### src/rtl/mem_pkg.sv
// mem_pkg
// Constants and types shared between the memory module and the RAM stream loader.
//   ADDR_W / DATA_W : RAM address and word widths
//   LEN_W           : width of a transfer word count (0 .. 2^ADDR_W)
//   MAX_LEN         : largest legal transfer length
//   loader_state_t  : loader FSM states
package mem_pkg;

    localparam int ADDR_W = 14;
    localparam int DATA_W = 10;
    localparam int LEN_W  = ADDR_W + 1;

    // A full sweep of the address space is the longest legal transfer.
    localparam logic [LEN_W-1:0] MAX_LEN = LEN_W'(1) << ADDR_W;

    typedef enum logic [1:0] {
        IDLE   = 2'd0,
        RECV   = 2'd1,
        WRITE  = 2'd2,
        FINISH = 2'd3
    } loader_state_t;

    function automatic logic length_too_big(input logic [LEN_W-1:0] len);
        return (len > MAX_LEN);
    endfunction

endpackage

### src/rtl/ram_write_port_hold.sv
// ram_write_port_hold
// Owns the RAM write port registers. The address is loaded at the start of
// a transfer and advances by one (wrapping) on every accepted write. A data
// load raises ram_write; address, data and request then stay frozen until
// the RAM accepts.
// Ports:
//   clk, rst      : clock, synchronous active-high reset
//   addr_load     : load addr_init into the address register
//   addr_init     : first address of a transfer
//   data_load     : capture data_in and raise the write request
//   data_in       : word to write
//   ram_inready   : RAM accepts the pending write this cycle
//   ram_write     : write request to the RAM
//   ram_addr      : write address to the RAM
//   ram_indata    : write data to the RAM
//   accept        : combinational, high in the cycle the RAM takes the write
module ram_write_port_hold #(
    parameter int ADDR_W = 14,
    parameter int DATA_W = 10
) (
    input  logic              clk,
    input  logic              rst,
    input  logic              addr_load,
    input  logic [ADDR_W-1:0] addr_init,
    input  logic              data_load,
    input  logic [DATA_W-1:0] data_in,
    input  logic              ram_inready,
    output logic              ram_write,
    output logic [ADDR_W-1:0] ram_addr,
    output logic [DATA_W-1:0] ram_indata,
    output logic              accept
);

    logic              write_q, write_d;
    logic [ADDR_W-1:0] addr_q,  addr_d;
    logic [DATA_W-1:0] data_q,  data_d;

    assign accept = write_q & ram_inready;

    always_comb begin
        write_d = write_q;
        addr_d  = addr_q;
        data_d  = data_q;
        if (addr_load) begin
            addr_d = addr_init;
        end
        if (data_load) begin
            data_d  = data_in;
            write_d = 1'b1;
        end
        // The owning FSM never loads data while a write is pending, so
        // accept and data_load cannot collide.
        if (accept) begin
            write_d = 1'b0;
            addr_d  = addr_q + ADDR_W'(1);
        end
    end

    always_ff @(posedge clk) begin
        if (rst) begin
            write_q <= 1'b0;
            addr_q  <= '0;
            data_q  <= '0;
        end else begin
            write_q <= write_d;
            addr_q  <= addr_d;
            data_q  <= data_d;
        end
    end

    assign ram_write  = write_q;
    assign ram_addr   = addr_q;
    assign ram_indata = data_q;

endmodule

### src/rtl/ram_stream_loader.sv
// ram_stream_loader
// Fills the data RAM from a valid/ready word stream. A start in IDLE
// captures the base address and word count; each stream word is then
// written to the next RAM address, waiting for RAM acceptance on every
// word. The processor is stalled for the whole transfer.
// Ports:
//   clk, rst     : clock, synchronous active-high reset
//   start        : begin a load (only looked at in IDLE)
//   base_addr    : first RAM address
//   length       : number of words, 0 .. 2^ADDR_W
//   s_valid/s_data/s_ready : input word stream
//   ram_write/ram_addr/ram_indata/ram_inready : RAM write port
//   cpu_stall    : processor stall request
//   busy         : transfer in progress
//   done         : one-cycle pulse at the end of a transfer
//   err          : one-cycle pulse on a rejected start
//   checksum     : sum mod 2^DATA_W of words written in this/last transfer
//   words_left   : words still to be written
module ram_stream_loader #(
    parameter int ADDR_W = mem_pkg::ADDR_W,
    parameter int DATA_W = mem_pkg::DATA_W
) (
    input  logic              clk,
    input  logic              rst,
    input  logic              start,
    input  logic [ADDR_W-1:0] base_addr,
    input  logic [ADDR_W:0]   length,
    input  logic              s_valid,
    input  logic [DATA_W-1:0] s_data,
    output logic              s_ready,
    output logic              ram_write,
    output logic [ADDR_W-1:0] ram_addr,
    output logic [DATA_W-1:0] ram_indata,
    input  logic              ram_inready,
    output logic              cpu_stall,
    output logic              busy,
    output logic              done,
    output logic              err,
    output logic [DATA_W-1:0] checksum,
    output logic [ADDR_W:0]   words_left
);

    import mem_pkg::*;

    loader_state_t     state_q,      state_d;
    logic              s_ready_q,    s_ready_d;
    logic              busy_q,       busy_d;
    logic              done_q,       done_d;
    logic              err_q,        err_d;
    logic [DATA_W-1:0] checksum_q,   checksum_d;
    logic [ADDR_W:0]   words_left_q, words_left_d;

    logic addr_load;
    logic data_load;
    logic accept;

    ram_write_port_hold #(
        .ADDR_W (ADDR_W),
        .DATA_W (DATA_W)
    ) u_port (
        .clk         (clk),
        .rst         (rst),
        .addr_load   (addr_load),
        .addr_init   (base_addr),
        .data_load   (data_load),
        .data_in     (s_data),
        .ram_inready (ram_inready),
        .ram_write   (ram_write),
        .ram_addr    (ram_addr),
        .ram_indata  (ram_indata),
        .accept      (accept)
    );

    always_comb begin
        state_d      = state_q;
        s_ready_d    = s_ready_q;
        busy_d       = busy_q;
        done_d       = 1'b0;
        err_d        = 1'b0;
        checksum_d   = checksum_q;
        words_left_d = words_left_q;
        addr_load    = 1'b0;
        data_load    = 1'b0;

        case (state_q)
            IDLE: begin
                if (start) begin
                    if (length > (ADDR_W+1)'(1) << ADDR_W) begin
                        // Rejected: flag it and leave all transfer state alone.
                        err_d = 1'b1;
                    end else if (length == '0) begin
                        // Empty transfer still reports completion.
                        addr_load    = 1'b1;
                        words_left_d = '0;
                        checksum_d   = '0;
                        busy_d       = 1'b1;
                        done_d       = 1'b1;
                        state_d      = FINISH;
                    end else begin
                        addr_load    = 1'b1;
                        words_left_d = length;
                        checksum_d   = '0;
                        busy_d       = 1'b1;
                        s_ready_d    = 1'b1;
                        state_d      = RECV;
                    end
                end
            end

            RECV: begin
                if (s_valid) begin
                    data_load = 1'b1;
                    s_ready_d = 1'b0;
                    state_d   = WRITE;
                end
            end

            WRITE: begin
                if (accept) begin
                    checksum_d   = checksum_q + ram_indata;
                    words_left_d = words_left_q - (ADDR_W+1)'(1);
                    if (words_left_q == (ADDR_W+1)'(1)) begin
                        done_d  = 1'b1;
                        state_d = FINISH;
                    end else begin
                        s_ready_d = 1'b1;
                        state_d   = RECV;
                    end
                end
            end

            FINISH: begin
                busy_d  = 1'b0;
                state_d = IDLE;
            end

            default: begin
                s_ready_d = 1'b0;
                busy_d    = 1'b0;
                state_d   = IDLE;
            end
        endcase
    end

    always_ff @(posedge clk) begin
        if (rst) begin
            state_q      <= IDLE;
            s_ready_q    <= 1'b0;
            busy_q       <= 1'b0;
            done_q       <= 1'b0;
            err_q        <= 1'b0;
            checksum_q   <= '0;
            words_left_q <= '0;
        end else begin
            state_q      <= state_d;
            s_ready_q    <= s_ready_d;
            busy_q       <= busy_d;
            done_q       <= done_d;
            err_q        <= err_d;
            checksum_q   <= checksum_d;
            words_left_q <= words_left_d;
        end
    end

    assign s_ready    = s_ready_q;
    assign busy       = busy_q;
    assign cpu_stall  = busy_q;
    assign done       = done_q;
    assign err        = err_q;
    assign checksum   = checksum_q;
    assign words_left = words_left_q;

endmodule

### config.mk
export PLATFORM = asap7
export DESIGN_NAME = ram_stream_loader
export DESIGN_NICKNAME = d
export VERILOG_FILES = /design/src/rtl/mem_pkg.sv /design/src/rtl/ram_write_port_hold.sv /design/src/rtl/ram_stream_loader.sv
export SDC_FILE = /design/constraint.sdc
export NUM_CORES = 1
export LEC_CHECK = 0
export BUFFER_PORTS_ARGS = -buffer_cell BUFx2_ASAP7_75t_R
export CORE_MARGIN = 2.5
export CORE_UTILIZATION = 40
export CORNER = TC
export DETAILED_ROUTE_END_ITERATION = 16
export PLACE_DENSITY_LB_ADDON = 0.25
export SLEW_MARGIN = 0
export SYNTH_ARGS = -nofsm -noshare
export SYNTH_HDL_FRONTEND = slang
export SYNTH_SLANG_ARGS = --single-unit
### constraint.sdc
# times in ps, capacitances in fF
create_clock -name clk -period 390 [get_ports clk]
set_clock_uncertainty 10 [all_clocks]
set_input_delay 39 -clock clk [delete_from_list [all_inputs] [get_ports clk]]
set_output_delay 39 -clock clk [all_outputs]
set_load 1 [all_outputs]
=== Word-level counts from Yosys, hierarchy flattened ===
Cells that the tools add are included.
W data, S select, Z words.

* Input port bits: 44
* Bits in registers: 56
* Output and inout bits: 55
* Logic and storage cells: 79

* Equality and inequality tests: 10
* Reduce and logical (&&, ||, !) cells: 12
* Bitwise gates (word level): 3
* Add/sub/neg operators: 3
* Mux-type cells: 40
* Magnitude comparators: 1

{| class="wikitable"
|+ Operator list
! operator !! count
|-
| $mux W15 || 4
|-
| $mux W10 || 3
|-
| $pmux W15 S2 || 1
|-
| $mux W14 || 2
|-
| $pmux W10 S2 || 1
|-
| $mux W1 || 19
|-
| $eq A15 B1 Y1 const B || 1
|-
| $gt A15 B15 Y1 const B || 1
|-
| $logic_not A15 Y1 || 1
|-
| $sub A15 B1 Y15 const B || 1
|-
| $add A14 B1 Y14 const B || 1
|-
| $mux W2 || 6
|-
| $ne A2 B2 Y1 const B || 6
|-
| $add A10 B10 Y10 || 1
|-
| $pmux W2 S4 || 1
|-
| $reduce_and A4 Y1 || 2
|-
| $reduce_and A7 Y1 || 1
|-
| $reduce_bool A2 Y1 || 3
|-
| $eq A2 B2 Y1 const B || 2
|-
| $pmux W1 S2 || 2
|-
| $pmux W1 S3 || 1
|-
| $reduce_and A3 Y1 || 1
|-
| $reduce_bool A3 Y1 || 1
|-
| $reduce_or A3 Y1 || 1
|-
| 5 further kinds || 6
|}

=== Logic depth before layout (Yosys ltp) ===
Gate-level depths: netlist of the first run.

* Depth after elaboration: 6
* Depth in mapped cells: 9
* Mapped depth without buffers: 9

=== Hierarchy ===
A second synthesis of the first run with hierarchy kept.

* Cell total of the unflattened synthesis: 485
* Area, all modules: 55.754 µm²

{| class="wikitable"
|+ By module, submodules not included
! module !! cells an instance !! area each (µm²) !! times used !! seq. area each (µm²)
|-
| ram_stream_loader || 311 || 35.517 || 1 || 9.040
|-
| ram_write_port_hold || 174 || 20.237 || 1 || 7.290
|}

=== Least setup slack after synthesis of the first run ===
OpenSTA, ideal clock, no wires.

* Kind: reg2reg
* Start point: reg u_port.addr_q[2], in the netlist u_port.ram_addr[2]
* End point: reg u_port.addr_q[13], in the netlist u_port.ram_addr[13]
* Path buffers: 0
* Slack: 42.3 ps
* Library setup time: 20.1 ps
* Period minus slack after synthesis: 347.7 ps
* Required time: 359.9 ps
* Data arrival time: 317.6 ps
* Cell stages (with the launch flop): 8
* Cell sequence: DFFHQNx1 OR4x1 OR5x1 OR3x1 OR4x1 AND2x2 AOI21x1 OA211x2

* Word-level cells in the longest chain between the ends: 2

{| class="wikitable"
|+ RTL lines
! element !! line !! RTL
|-
| from (decl) || ram_write_port_hold.sv:35 || <nowiki>logic [ADDR_W-1:0] addr_q, addr_d;</nowiki>
|-
| from (signal assigned) || ram_write_port_hold.sv:66 || <nowiki>addr_q <= addr_d;</nowiki>
|-
| $add A14 B1 Y14 || ram_write_port_hold.sv:55 || <nowiki>addr_d = addr_q + ADDR_W'(1);</nowiki>
|-
| $mux W14 || ram_write_port_hold.sv:53 || <nowiki>if (accept) begin</nowiki>
|}

Every way passes these cells.
A chain may end at the register's enable or synchronous reset.

=== Worst setup path after layout of the first run ===
Ends and elaborated chain as after synthesis.

==> results.md, run 1 <==
- Least-Margin Pin Slew: 120 ps
- Area of the multi-input gates: 31.5 sq um
- Final period util: 93.6%
- Total Routing Usage GR: 6.18%
- Tmin final: 365 ps
- Comb power frac: 25.0%
- Worst-path maximum fanout: 5
- CTS tree: done
- Max-Slew Margin vs Limit: 62.4%
- Global-route wire length before repair: 2160 microns
- Clk sinks: 56
- CP Launch Type: flop
- Drt first pass iters: 4
- DP Cell Count: 624
- Clock power frac: 23.8%
- Outcome: finished, final reports clean
- Die Area: 273 sq um
- Max-slew violation count: 0
- Primary FF master, synth: DFFHQNx1
- Drt drc: 0
- Vias per inst: 7.00
- Maxcap violations: 0
- RSZ-0062 raised after global routing: no
- Port Buffer Count: 98
- Core Region: 127 sq um
- M4 wire len: 189 microns
- Worst slack, placed: 27.0 ps
- Antenna viol nets, final: 0
- Non-filler instance count after layout: 639
- Reg area: 16.3 sq um
- Setup ws final: 25.0 ps
- Worst-path clk slew: 30 ps
- Post-Syn Area: 53.0 sq um
- Clock H-tree levels: 2
- Slowest cell on crit path: DFFHQNx1
- Hold Path Class: input pin to flop
- Initial core utilization: 41.8%
- Critical path's top delay family: simple AND/OR/NAND/NOR gates
- Die span in y: 16.5 microns
- Share of cells above drive strength 1: 40.8%
- Synth Warn #: 1
- Drt wl/cell: 2.22 microns
- Setup bufs post-CTS: 0
- Core Rows: 41
- Data required time of the critical path: 430 ps
- Seq/Total Area, Yosys: 30.8%
- Final Hold Viols: 0
- Final WL: 1420 microns
- Resize count post-CTS: 0
- Internal power: 263 uW
- Iteration-0 DRC Markers: 126
- Crit. End Element: flop
- Routed M3 length: 630 microns
- CP Class: flop to flop
- Clock latency on the worst-skew pair: 62 ps
- Syn_nets: 505
- Post-detail-place hpwl: 1130 microns
- Number of global-route vias before repair: 4242
- Crit path largest cell delay: 68 ps
- CP bufs+invs: 0
- Number of nets in the layout: 601
- Via count: 4471
- Register bit total from synthesis: 56
- Wl on M2: 515 microns
- Leakage: 0.0590 uW
- Most frequent CP cell: OR4x1
- Routability cong.: 0.551
- Setup TNS Final: 0 ps
- Psw: 112 uW
- Mean Syn Cell Area: 0.115 sq um
- Grt total ovfl: 0
- Largest net degree at the start of global routing: 23
- Async S/R FF share, synth: 0%
- Cell Chain, Critical Path: OR4x1, OR5x1, OR3x1, OR4x1, AND2x2, AOI21x1, OA211x2
- CP arrival: 405 ps
- Max Buffers Root-to-Sink: 2
- Yosys cell types: 35
- Max Clk Rate: 2740 MHz
- Boundary Pins: 99
- Worst vdd ir: 1750 uV
- CTS Hold Bufs: 6
- CTS Root Cell: BUFx4
- Filler cells: 693
- CTS Buf Count: 5
- Area delta synth->final: 18.6%
- PwrDens: 5960 nW/um^2
- Width of the die: 16.5 microns
- Final setup violating endpoints: 0
- Ant diodes: 0
- Synth Instances: 460
- Sw frac: 29.9%
- Worst hold slack: 2.55 ps
- Seq pwr share: 51.2%
## per-layer routing
metal / global-route usage (%) / up-vias / share of wire, %
M7: 0 / - / 0
M6: 0 / 0 / 0
M5: 2.05 / 0 / 5.6
M4: 3.88 / 59 / 13
M3: 11.8 / 277 / 44
M2: 12.5 / 2354 / 36
M1: - / 1781 / -
## per-stage QoR
step	utilization [%]	power [uW]	area, sq um
after floorplan	-	265	53.0
final	49.6	375	62.9
after CTS	49.6	378	62.8
after detailed placement	48.6	292	61.6
after global placement	48.6	291	61.6
after global routing	49.6	388	62.9
## cell families (layout without fill, tap and decap cells)
family	count (synthesis)	count (layout)	share of synthesized area (%)
AO/OA/AOI/OAI	146	146	30.8
XOR/XNOR	8	8	2.45
adder cells (fa/ha/maj)	4	4	1.13
buffers and inverters	100	197	9.84
flip-flops	56	56	30.8
AND/OR/NAND/NOR	146	146	25.0
## final cells by class
cell class | count | share of cell area [%]
clock buffers | 7 | 1.18
clock inverters | 1 | 0.116
inverters | 74 | 5.15
multi-input cells | 304 | 50.0
flip-flops and latches | 56 | 26.0
well taps | 82 | 3.80
repair buffers | 115 | 13.7
## path summary, 6_finish.rpt
check                                      to  slack (ps)  depth (start not counted)                       startpoint
min                words_left[7]$_SDFFE_PP0P_           3                          4                        length[7]
max reg2reg  u_port.ram_addr[13]$_SDFFE_PP0P_          25                          7  u_port.ram_addr[2]$_SDFFE_PP0P_
max          u_port.ram_addr[13]$_SDFFE_PP0P_          25                          7  u_port.ram_addr[2]$_SDFFE_PP0P_
min reg2reg              s_ready$_SDFFE_PP0P_          50                          1             s_ready$_SDFFE_PP0P_
## flip-flops by register name, indices dropped and copies added (netlist names)
register / flops
words_left: 15
u_port.ram_addr: 14
checksum: 10
u_port.ram_indata: 10
state_q: 2
busy: 1
done: 1
err: 1
s_ready: 1
u_port.ram_write: 1
## synthesized netlist by cell type, types with 2 or more instances
library cell / number / area [sq um]
INVx1: 74 / 3.24
DFFHQNx1: 56 / 16.3
AO21x1: 41 / 3.59
OA21x2: 26 / 2.65
BUFx2: 24 / 1.75
OA211x2: 24 / 2.80
AND2x2: 23 / 2.01
NAND2x1: 22 / 1.92
AND3x1: 21 / 1.84
OR3x1: 21 / 1.84
NOR2x1: 18 / 1.57
OR2x2: 17 / 1.49
AOI21x1: 16 / 1.87
OR4x1: 9 / 0.919
AO221x1: 8 / 1.17
AND4x1: 7 / 0.714
OAI21x1: 7 / 0.816
AOI22x1: 6 / 0.875
OAI22x1: 5 / 0.729
XNOR2x2: 5 / 0.802
AND5x1: 4 / 0.467
AO22x1: 4 / 0.525
AO32x1: 4 / 0.467
MAJx2: 3 / 0.394
AOI211x1: 2 / 0.350
BUFx4f: 2 / 0.233
OR5x1: 2 / 0.233
XOR2x2: 2 / 0.321
## worst register-to-register path: stages (launching register included)
cell and delay (ps):
DFFHQNx1 68, OR4x1 55, OR5x1 62, OR3x1 47
OR4x1 48, AND2x2 26, AOI21x1 11, OA211x2 27
## power by group through the flow
stage | Combinational [uW] | Clock, uW | Sequential [uW]
floorplan | 68.8 | 0 | 196
global placement | 92.0 | 0 | 199
finish | 93.7 | 89.0 | 192
detailed placement | 92.7 | 0 | 199
CTS | 94.1 | 91.5 | 192
global route | 98.8 | 95.9 | 193
## layout by cell type, fill, tap and decap left out, types with 8 or more instances in the layout
| master | n |
|---|---|
| BUFx2 | 105 |
| INVx1 | 74 |
| DFFHQNx1 | 56 |
| AO21x1 | 41 |
| OA21x2 | 26 |
| OA211x2 | 24 |
| AND2x2 | 23 |
| NAND2x1 | 22 |
| AND3x1 | 21 |
| OR3x1 | 21 |
| NOR2x1 | 18 |
| OR2x2 | 17 |
| AOI21x1 | 16 |
| OR4x1 | 9 |
| AO221x1 | 8 |
| BUFx3 | 8 |
Power figures use the tool's default switching activity.
==> inputs of run 2 (changes only) <==
Settings changed: BUFFER_PORTS_ARGS -buffer_cell BUFx2_ASAP7_75t_R to unset, DONT_BUFFER_PORTS set to 1.
==> run 2 against run 1 <==
Effect of this change: global-route usage is essentially flat; cell count decreased by 7.4%; core utilization down 2.4 points; combinational power decreased by 7.5%; non-clock buffer count decreased by 47; clock power grew 27%; register-to-register slack got worse by 14 ps; sequential power barely moved; power is 4.3% higher; setup slack worse by 14 ps; sequential share of layout area grew 1.3 points; largest cell class unchanged.
==> results.md, run 2 (same netlist as run 1, synthesis figures left out) <==
- Outcome: finished, final reports clean
- Final WL: 1440 microns (+1.7%)
- Port Buffer Count: 0 (-100%)
- Share of cells above drive strength 1: 35.3% (-5.5 points)
- CTS Root Cell: BUFx4
- Largest net degree at the start of global routing: 23 (unchanged)
- Setup TNS Final: 0 ps (unchanged)
- Internal power: 277 uW (+5.4%)
- Resize count post-CTS: 0 (unchanged)
- Comb power frac: 22.2% (-2.8 points)
- Routed M3 length: 625 microns (-0.79%)
- Worst r2r dst: u_port.ram_addr[13]$_SDFFE_PP0P_
- Iteration-0 DRC Markers: 165 (+31%)
- Boundary Pins: 99 (unchanged)
- Die span in y: 16.5 microns (unchanged)
- Hold Path Sink: done$_SDFF_PP0_
- Highest routed metal layer: M5
- Final period util: 97.2% (+3.6 points)
- Core Rows: 41 (unchanged)
- Max-slew violation count: 0 (unchanged)
- M4 wire len: 208 microns (+10%)
- Total Routing Usage GR: 6.23% (+0.049 points)
- Max Clk Rate: 2640 MHz (-3.7%)
- Non-filler instance count after layout: 592 (-7.4%)
- Final Hold Viols: 0 (unchanged)
- Clock latency on the worst-skew pair: 63 ps (about the same)
- Post-layout instance area: 59.8 sq um (-4.9%)
- Wl on M2: 520 microns (+0.97%)
- Placed inst area: 54.4 sq um (-12%)
- Hold path startpoint: ram_inready
- CP arrival: 421 ps (+16 ps)
- Global-route wire length before repair: 2130 microns (-1.4%)
- Seq pwr share: 48.9% (-2.3 points)
- CTS Buf Count: 5 (unchanged)
- Worst-path maximum fanout: 5 (unchanged)
- Drt drc: 0 (unchanged)
- CP Class: flop to flop
- Width of the die: 16.5 microns (unchanged)
- Most frequent cells in the layout: 74 x INVx1, 57 x BUFx2, 56 x DFFHQNx1
- Antenna viol nets, final: 0 (unchanged)
- Least-Margin Pin Slew: 144 ps (+23.6 ps)
- Ant diodes: 0 (unchanged)
- Setup slack, reg-to-reg: 11 ps (-14 ps)
- Worst vdd ir: 2000 uV (+14%)
- Drt wl/cell: 2.43 microns (+9.8%)
- Leakage: 0.0544 uW (-7.7%)
- PwrDens: 6540 nW/um^2 (+9.7%)
- RR Startpoint: u_port.ram_addr[0]$_SDFFE_PP0P_
- Worst-path clk slew: 33 ps (+3 ps)
- Clock H-tree levels: 2 (unchanged)
- WHS Path Cells: 3 (-1)
- Final setup violating endpoints: 0 (unchanged)
- Number of nets in the layout: 554 (-7.8%)
- Vias per inst: 7.36 (+5.2%)
- Via count: 4356 (-2.6%)
- Routability cong.: 0.552 (+0.24%)
- Sw frac: 29.2% (-0.71 points)
- Area delta synth->final: 12.8%
- Psw: 114 uW (+1.8%)
- Filler cells: 662 (-4.5%)
- Core Region: 127 sq um (unchanged)
- DP Cell Count: 526 (-16%)
- Clk sinks: 56 (unchanged)
- Max-Slew Margin vs Limit: 55.0% (-7.4 points)
- Crit. End Element: flop
- Initial core utilization: 41.8% (unchanged)
- CTS tree: done
- Drt first pass iters: 4 (unchanged)
- Tmin final: 379 ps (+14.1 ps)
- R2R cell count: 8 (+1)
- Hold Path Class: input pin to flop
- Maxcap violations: 0 (unchanged)
- Data required time of the critical path: 432 ps (+2 ps)
- Grt total ovfl: 0 (unchanged)
- Most common cell after layout, fill and taps aside: INVx1
- Max reg flops: 15 (unchanged)
- Post-detail-place hpwl: 1080 microns (-4.4%)
- Max Buffers Root-to-Sink: 2 (unchanged)
- Clock power frac: 28.9% (+5.1 points)
- Die Area: 273 sq um (unchanged)
- CP Launch Type: flop
- Number of global-route vias before repair: 3940 (-7.1%)
- RSZ-0062 raised after global routing: no
==> run 2: changes by cell type in the layout (fill, tap and decap cells not counted), sizes merged <==
cell,delta
BUF,-47
==> run 2: area by class of cell <==
| type | count | area [sq um] | share of cell area [%] |
|---|---|---|---|
| multi-input combinational | 304 | 31.5 | 52.6 |
| sequential | 56 | 16.3 | 27.3 |
| timing repair buffer | 68 | 5.25 | 8.78 |
| inverter | 74 | 3.24 | 5.41 |
| tap | 82 | 2.39 | 4.00 |
| clock buffer | 7 | 1.02 | 1.71 |
| clock inverter | 1 | 0.102 | 0.171 |
==> run 2: metrics by stage <==
step | utilization, % | total power (uW) | hold slack [ps] | worst slack [ps]
detailed placement | 42.9 | 273 | 28.1 | 28.8
floorplan | - | 265 | 31.8 | 42.3
finish | 47.2 | 391 | 2.80 | 11.0
CTS | 46.4 | 390 | 0.143 | 10.0
global route | 47.2 | 403 | 0.0436 | 1.33
global placement | 42.9 | 273 | 27.8 | 31.4
==> run 2: routing by layer <==
layer / global-route usage [%] / up-vias
M5: 2.22 / 0
M1: - / 1688
M6: 0 / 0
M7: 0 / -
M2: 13.0 / 2306
M4: 3.98 / 65
M3: 11.5 / 297
==> run 2: power by group through the flow <==
stage | Combinational (uW) | Sequential (uW) | Clock, uW
after floorplan | 68.8 | 196 | 0
after global placement | 73.8 | 199 | 0
after detailed placement | 73.9 | 199 | 0
after CTS | 84.4 | 191 | 115
after global routing | 91.9 | 192 | 119
final | 86.7 | 191 | 113
==> run 2: worst max-delay path by stage <==
| stage | slack (ps) | start | cells past startpoint | endpoint |
|---|---|---|---|---|
| 5_1_grt | 1 | u_port.ram_addr[0]$_SDFFE_PP0P_ | 8 | u_port.ram_addr[13]$_SDFFE_PP0P_ |
| 6_report | 11 | u_port.ram_addr[0]$_SDFFE_PP0P_ | 8 | u_port.ram_addr[13]$_SDFFE_PP0P_ |
| 3_5_place_dp | 29 | u_port.ram_addr[2]$_SDFFE_PP0P_ | 7 | u_port.ram_addr[13]$_SDFFE_PP0P_ |
| 3_3_place_gp | 31 | u_port.ram_addr[2]$_SDFFE_PP0P_ | 7 | u_port.ram_addr[13]$_SDFFE_PP0P_ |
| 4_1_cts | 10 | u_port.ram_addr[2]$_SDFFE_PP0P_ | 8 | u_port.ram_addr[13]$_SDFFE_PP0P_ |
| 2_1_floorplan | 42 | u_port.ram_addr[2]$_SDFFE_PP0P_ | 7 | u_port.ram_addr[13]$_SDFFE_PP0P_ |
==> run 2: worst max-delay path, stage by stage, from the launching register on <==
cell	delay (ps)
DFFHQNx1	68
OR4x1	52
OR5x1	60
OR3x1	47
OR4x1	48
AND2x2	26
AOI21x1	11
OA211x2	27
BUFx2	18
==> run 2: what timing repair did <==
item / 4_1_cts / 5_1_grt
hold buffers: 45 / 11
endpoints found under the hold margin: 40 / 11
setup endpoints to repair: 0 / 1
setup buffers: 0 / 2
==> inputs of run 3 (changes only) <==
Settings changed: PLACE_DENSITY_LB_ADDON 0.25 to 0.3.
==> run 3 against run 2 <==
Effect of this change: clock power shrank 5%; sequential cell count unchanged; setup slack better by 1.4 ps; register-to-register slack is essentially flat; wire length increased by 1.5%; largest power group unchanged; count of clock-buffer cells in the layout is 1 higher.
==> results.md, run 3 (same netlist as run 1, synthesis figures left out) <==
- CP arrival: 419 ps (-2 ps)
- CTS Buf Count: 5 (unchanged)
- Crit. End Element: flop
- Most frequent cells in the layout: 74 x INVx1, 56 x DFFHQNx1, 47 x BUFx2
- Worst-path clk slew: 32 ps (about the same)
- Worst vdd ir: 2180 uV (+9.0%)
- Grt total ovfl: 0 (unchanged)
- Leakage: 0.0534 uW (-1.8%)
- Tmin final: 378 ps (-1.35 ps)
- Max-slew violation count: 0 (unchanged)
- Maxcap violations: 0 (unchanged)
- Global-route wire length before repair: 2160 microns (+1.3%)
- RR Startpoint: u_port.ram_addr[3]$_SDFFE_PP0P_
- Clock H-tree levels: 2 (unchanged)
- End of the critical path: u_port.ram_addr[13]$_SDFFE_PP0P_
- Drt wl/cell: 2.50 microns (+2.8%)
- Final setup violating endpoints: 0 (unchanged)
- Die span in y: 16.5 microns (unchanged)
- Data required time of the critical path: 431 ps (about the same)
- Via count: 4380 (+0.55%)
- Ant diodes: 0 (unchanged)
- CTS Root Cell: BUFx4
- Cell Chain, Critical Path: OR4x1, OR5x1, OR3x1, OR4x1, AND2x2, AOI21x1, OA211x2, BUFx2
- Boundary Pins: 99 (unchanged)
- Most frequent CP cell: OR4x1
- Clock latency on the worst-skew pair: 63 ps (about the same)
- Setup TNS Final: 0 ps (unchanged)
- Vias per inst: 7.50 (+1.9%)
- Drt drc: 0 (unchanged)
- Outcome: finished, final reports clean
- Die Area: 273 sq um (unchanged)
- Width of the die: 16.5 microns (unchanged)
- Final period util: 96.8% (-0.35 points)
- Iteration-0 DRC Markers: 170 (+3.0%)
- Number of global-route vias before repair: 4013 (+1.9%)
- Core Rows: 41 (unchanged)
- CP bufs+invs: 1 (unchanged)
- Crit path largest cell delay: 65 ps (-4 ps)
- Initial core utilization: 41.8% (unchanged)
- CP Class: flop to flop
- Share of cells above drive strength 1: 34.3% (-1.0 points)
- Least-Margin Pin Slew: 158 ps (+13.8 ps)
- Worst-path maximum fanout: 5 (unchanged)
- Max Buffers Root-to-Sink: 2 (unchanged)
- Largest net degree at the start of global routing: 25 (+8.7%)
- Final WL: 1460 microns (+1.5%)
- Post-detail-place hpwl: 1080 microns (about the same)
- Clk sinks: 56 (unchanged)
- Setup slack, reg-to-reg: 12 ps (about the same)
- Resize count post-CTS: 0 (unchanged)
- Final Hold Viols: 0 (unchanged)
- Area delta synth->final: 11.3%
- Max Clk Rate: 2650 MHz (+0.36%)
- Number of stages on the worst setup path: 8 (unchanged)
- Core Region: 127 sq um (unchanged)
- Slowest cell on crit path: DFFHQNx1
- CTS tree: done
- RSZ-0062 raised after global routing: no
- Placed inst area: 54.2 sq um (-0.37%)
- R2R cell count: 8 (unchanged)
- Max reg flops: 15 (unchanged)
- Drt first pass iters: 4 (unchanged)
- CP startpoint: u_port.ram_addr[3]$_SDFFE_PP0P_
- Routability cong.: 0.555 (+0.58%)
- Antenna viol nets, final: 0 (unchanged)
- PwrDens: 6500 nW/um^2 (-0.63%)
- Post-layout instance area: 59.0 sq um (-1.3%)
- Worst r2r dst: u_port.ram_addr[13]$_SDFFE_PP0P_
- CP Launch Type: flop
- Most common cell after layout, fill and taps aside: INVx1
- Critical path's top delay family: simple AND/OR/NAND/NOR gates
- Max-Slew Margin vs Limit: 50.7% (-4.3 points)
- Number of nets in the layout: 546 (-1.4%)
- Hold Path Class: input pin to flop
- Total Routing Usage GR: 6.32% (+0.093 points)
- Port Buffer Count: 0 (unchanged)
## run 3: cell count changes in the layout (fill, tap and decap cells not counted), sizes merged
cell / change
BUF: -7
INV: -1
## run 3: routing by layer
| metal | up-vias | wire [microns] | global-route usage, % |
|---|---|---|---|
| M3 | 308 | 638 | 11.8 |
| M6 | 0 | 0 | 0 |
| M4 | 58 | 202 | 4.14 |
| M7 | - | 0 | 0 |
| M5 | 0 | 85 | 2.19 |
| M2 | 2343 | 536 | 12.9 |
| M1 | 1671 | - | - |
## run 3: tightest hold or removal path: cells and delay by family
family           cells  cell delay, ps
AO/OA/AOI/OAI        2              27
AND/OR/NAND/NOR      2              25
## run 3: how the worst min path moves through the flow
stage,endpoint,start,depth (start not counted)
after floorplan,err$_SDFF_PP0_,length[14],1
final,words_left[5]$_SDFFE_PP0P_,length[5],4
after CTS,u_port.ram_indata[4]$_SDFFE_PP0P_,s_data[4],2
after detailed placement,u_port.ram_addr[5]$_SDFFE_PP0P_,rst,1
after global routing,u_port.ram_addr[8]$_SDFFE_PP0P_,base_addr[8],3
after global placement,u_port.ram_addr[5]$_SDFFE_PP0P_,rst,1
## run 3: timing repair
item                                   4_1_cts  5_1_grt
endpoints found under the hold margin       36       12
hold buffers                                35       12
setup buffers                                0        4
setup endpoints to repair                    0        1
## run 3: through the flow
step                      std cells  hold WS (ps)  total power [uW]  utilization (%)  setup WS (ps)
after global placement          525          27.2               272             42.8           32.1
after floorplan                 460          31.8               265                -           42.3
after detailed placement        525          27.5               272             42.8           28.7
after global routing            584        0.0803               395             46.6           1.21
after CTS                       568        0.0964               381             45.6           10.7
final                           584          1.11               384             46.6           12.3
## run 3: layout make-up
cell class	instances	area, sq um
multi-input cells	304	31.5
well taps	82	2.39
flip-flops and latches	56	16.3
fillers	688	67.7
repair buffers	60	4.56
clock buffers	8	1.04
inverters	74	3.24
## run 3: report_power, final
group          switching, uW  internal (uW)
logic                   43.9           41.5
clock network           57.3           49.6
registers               10.1            181
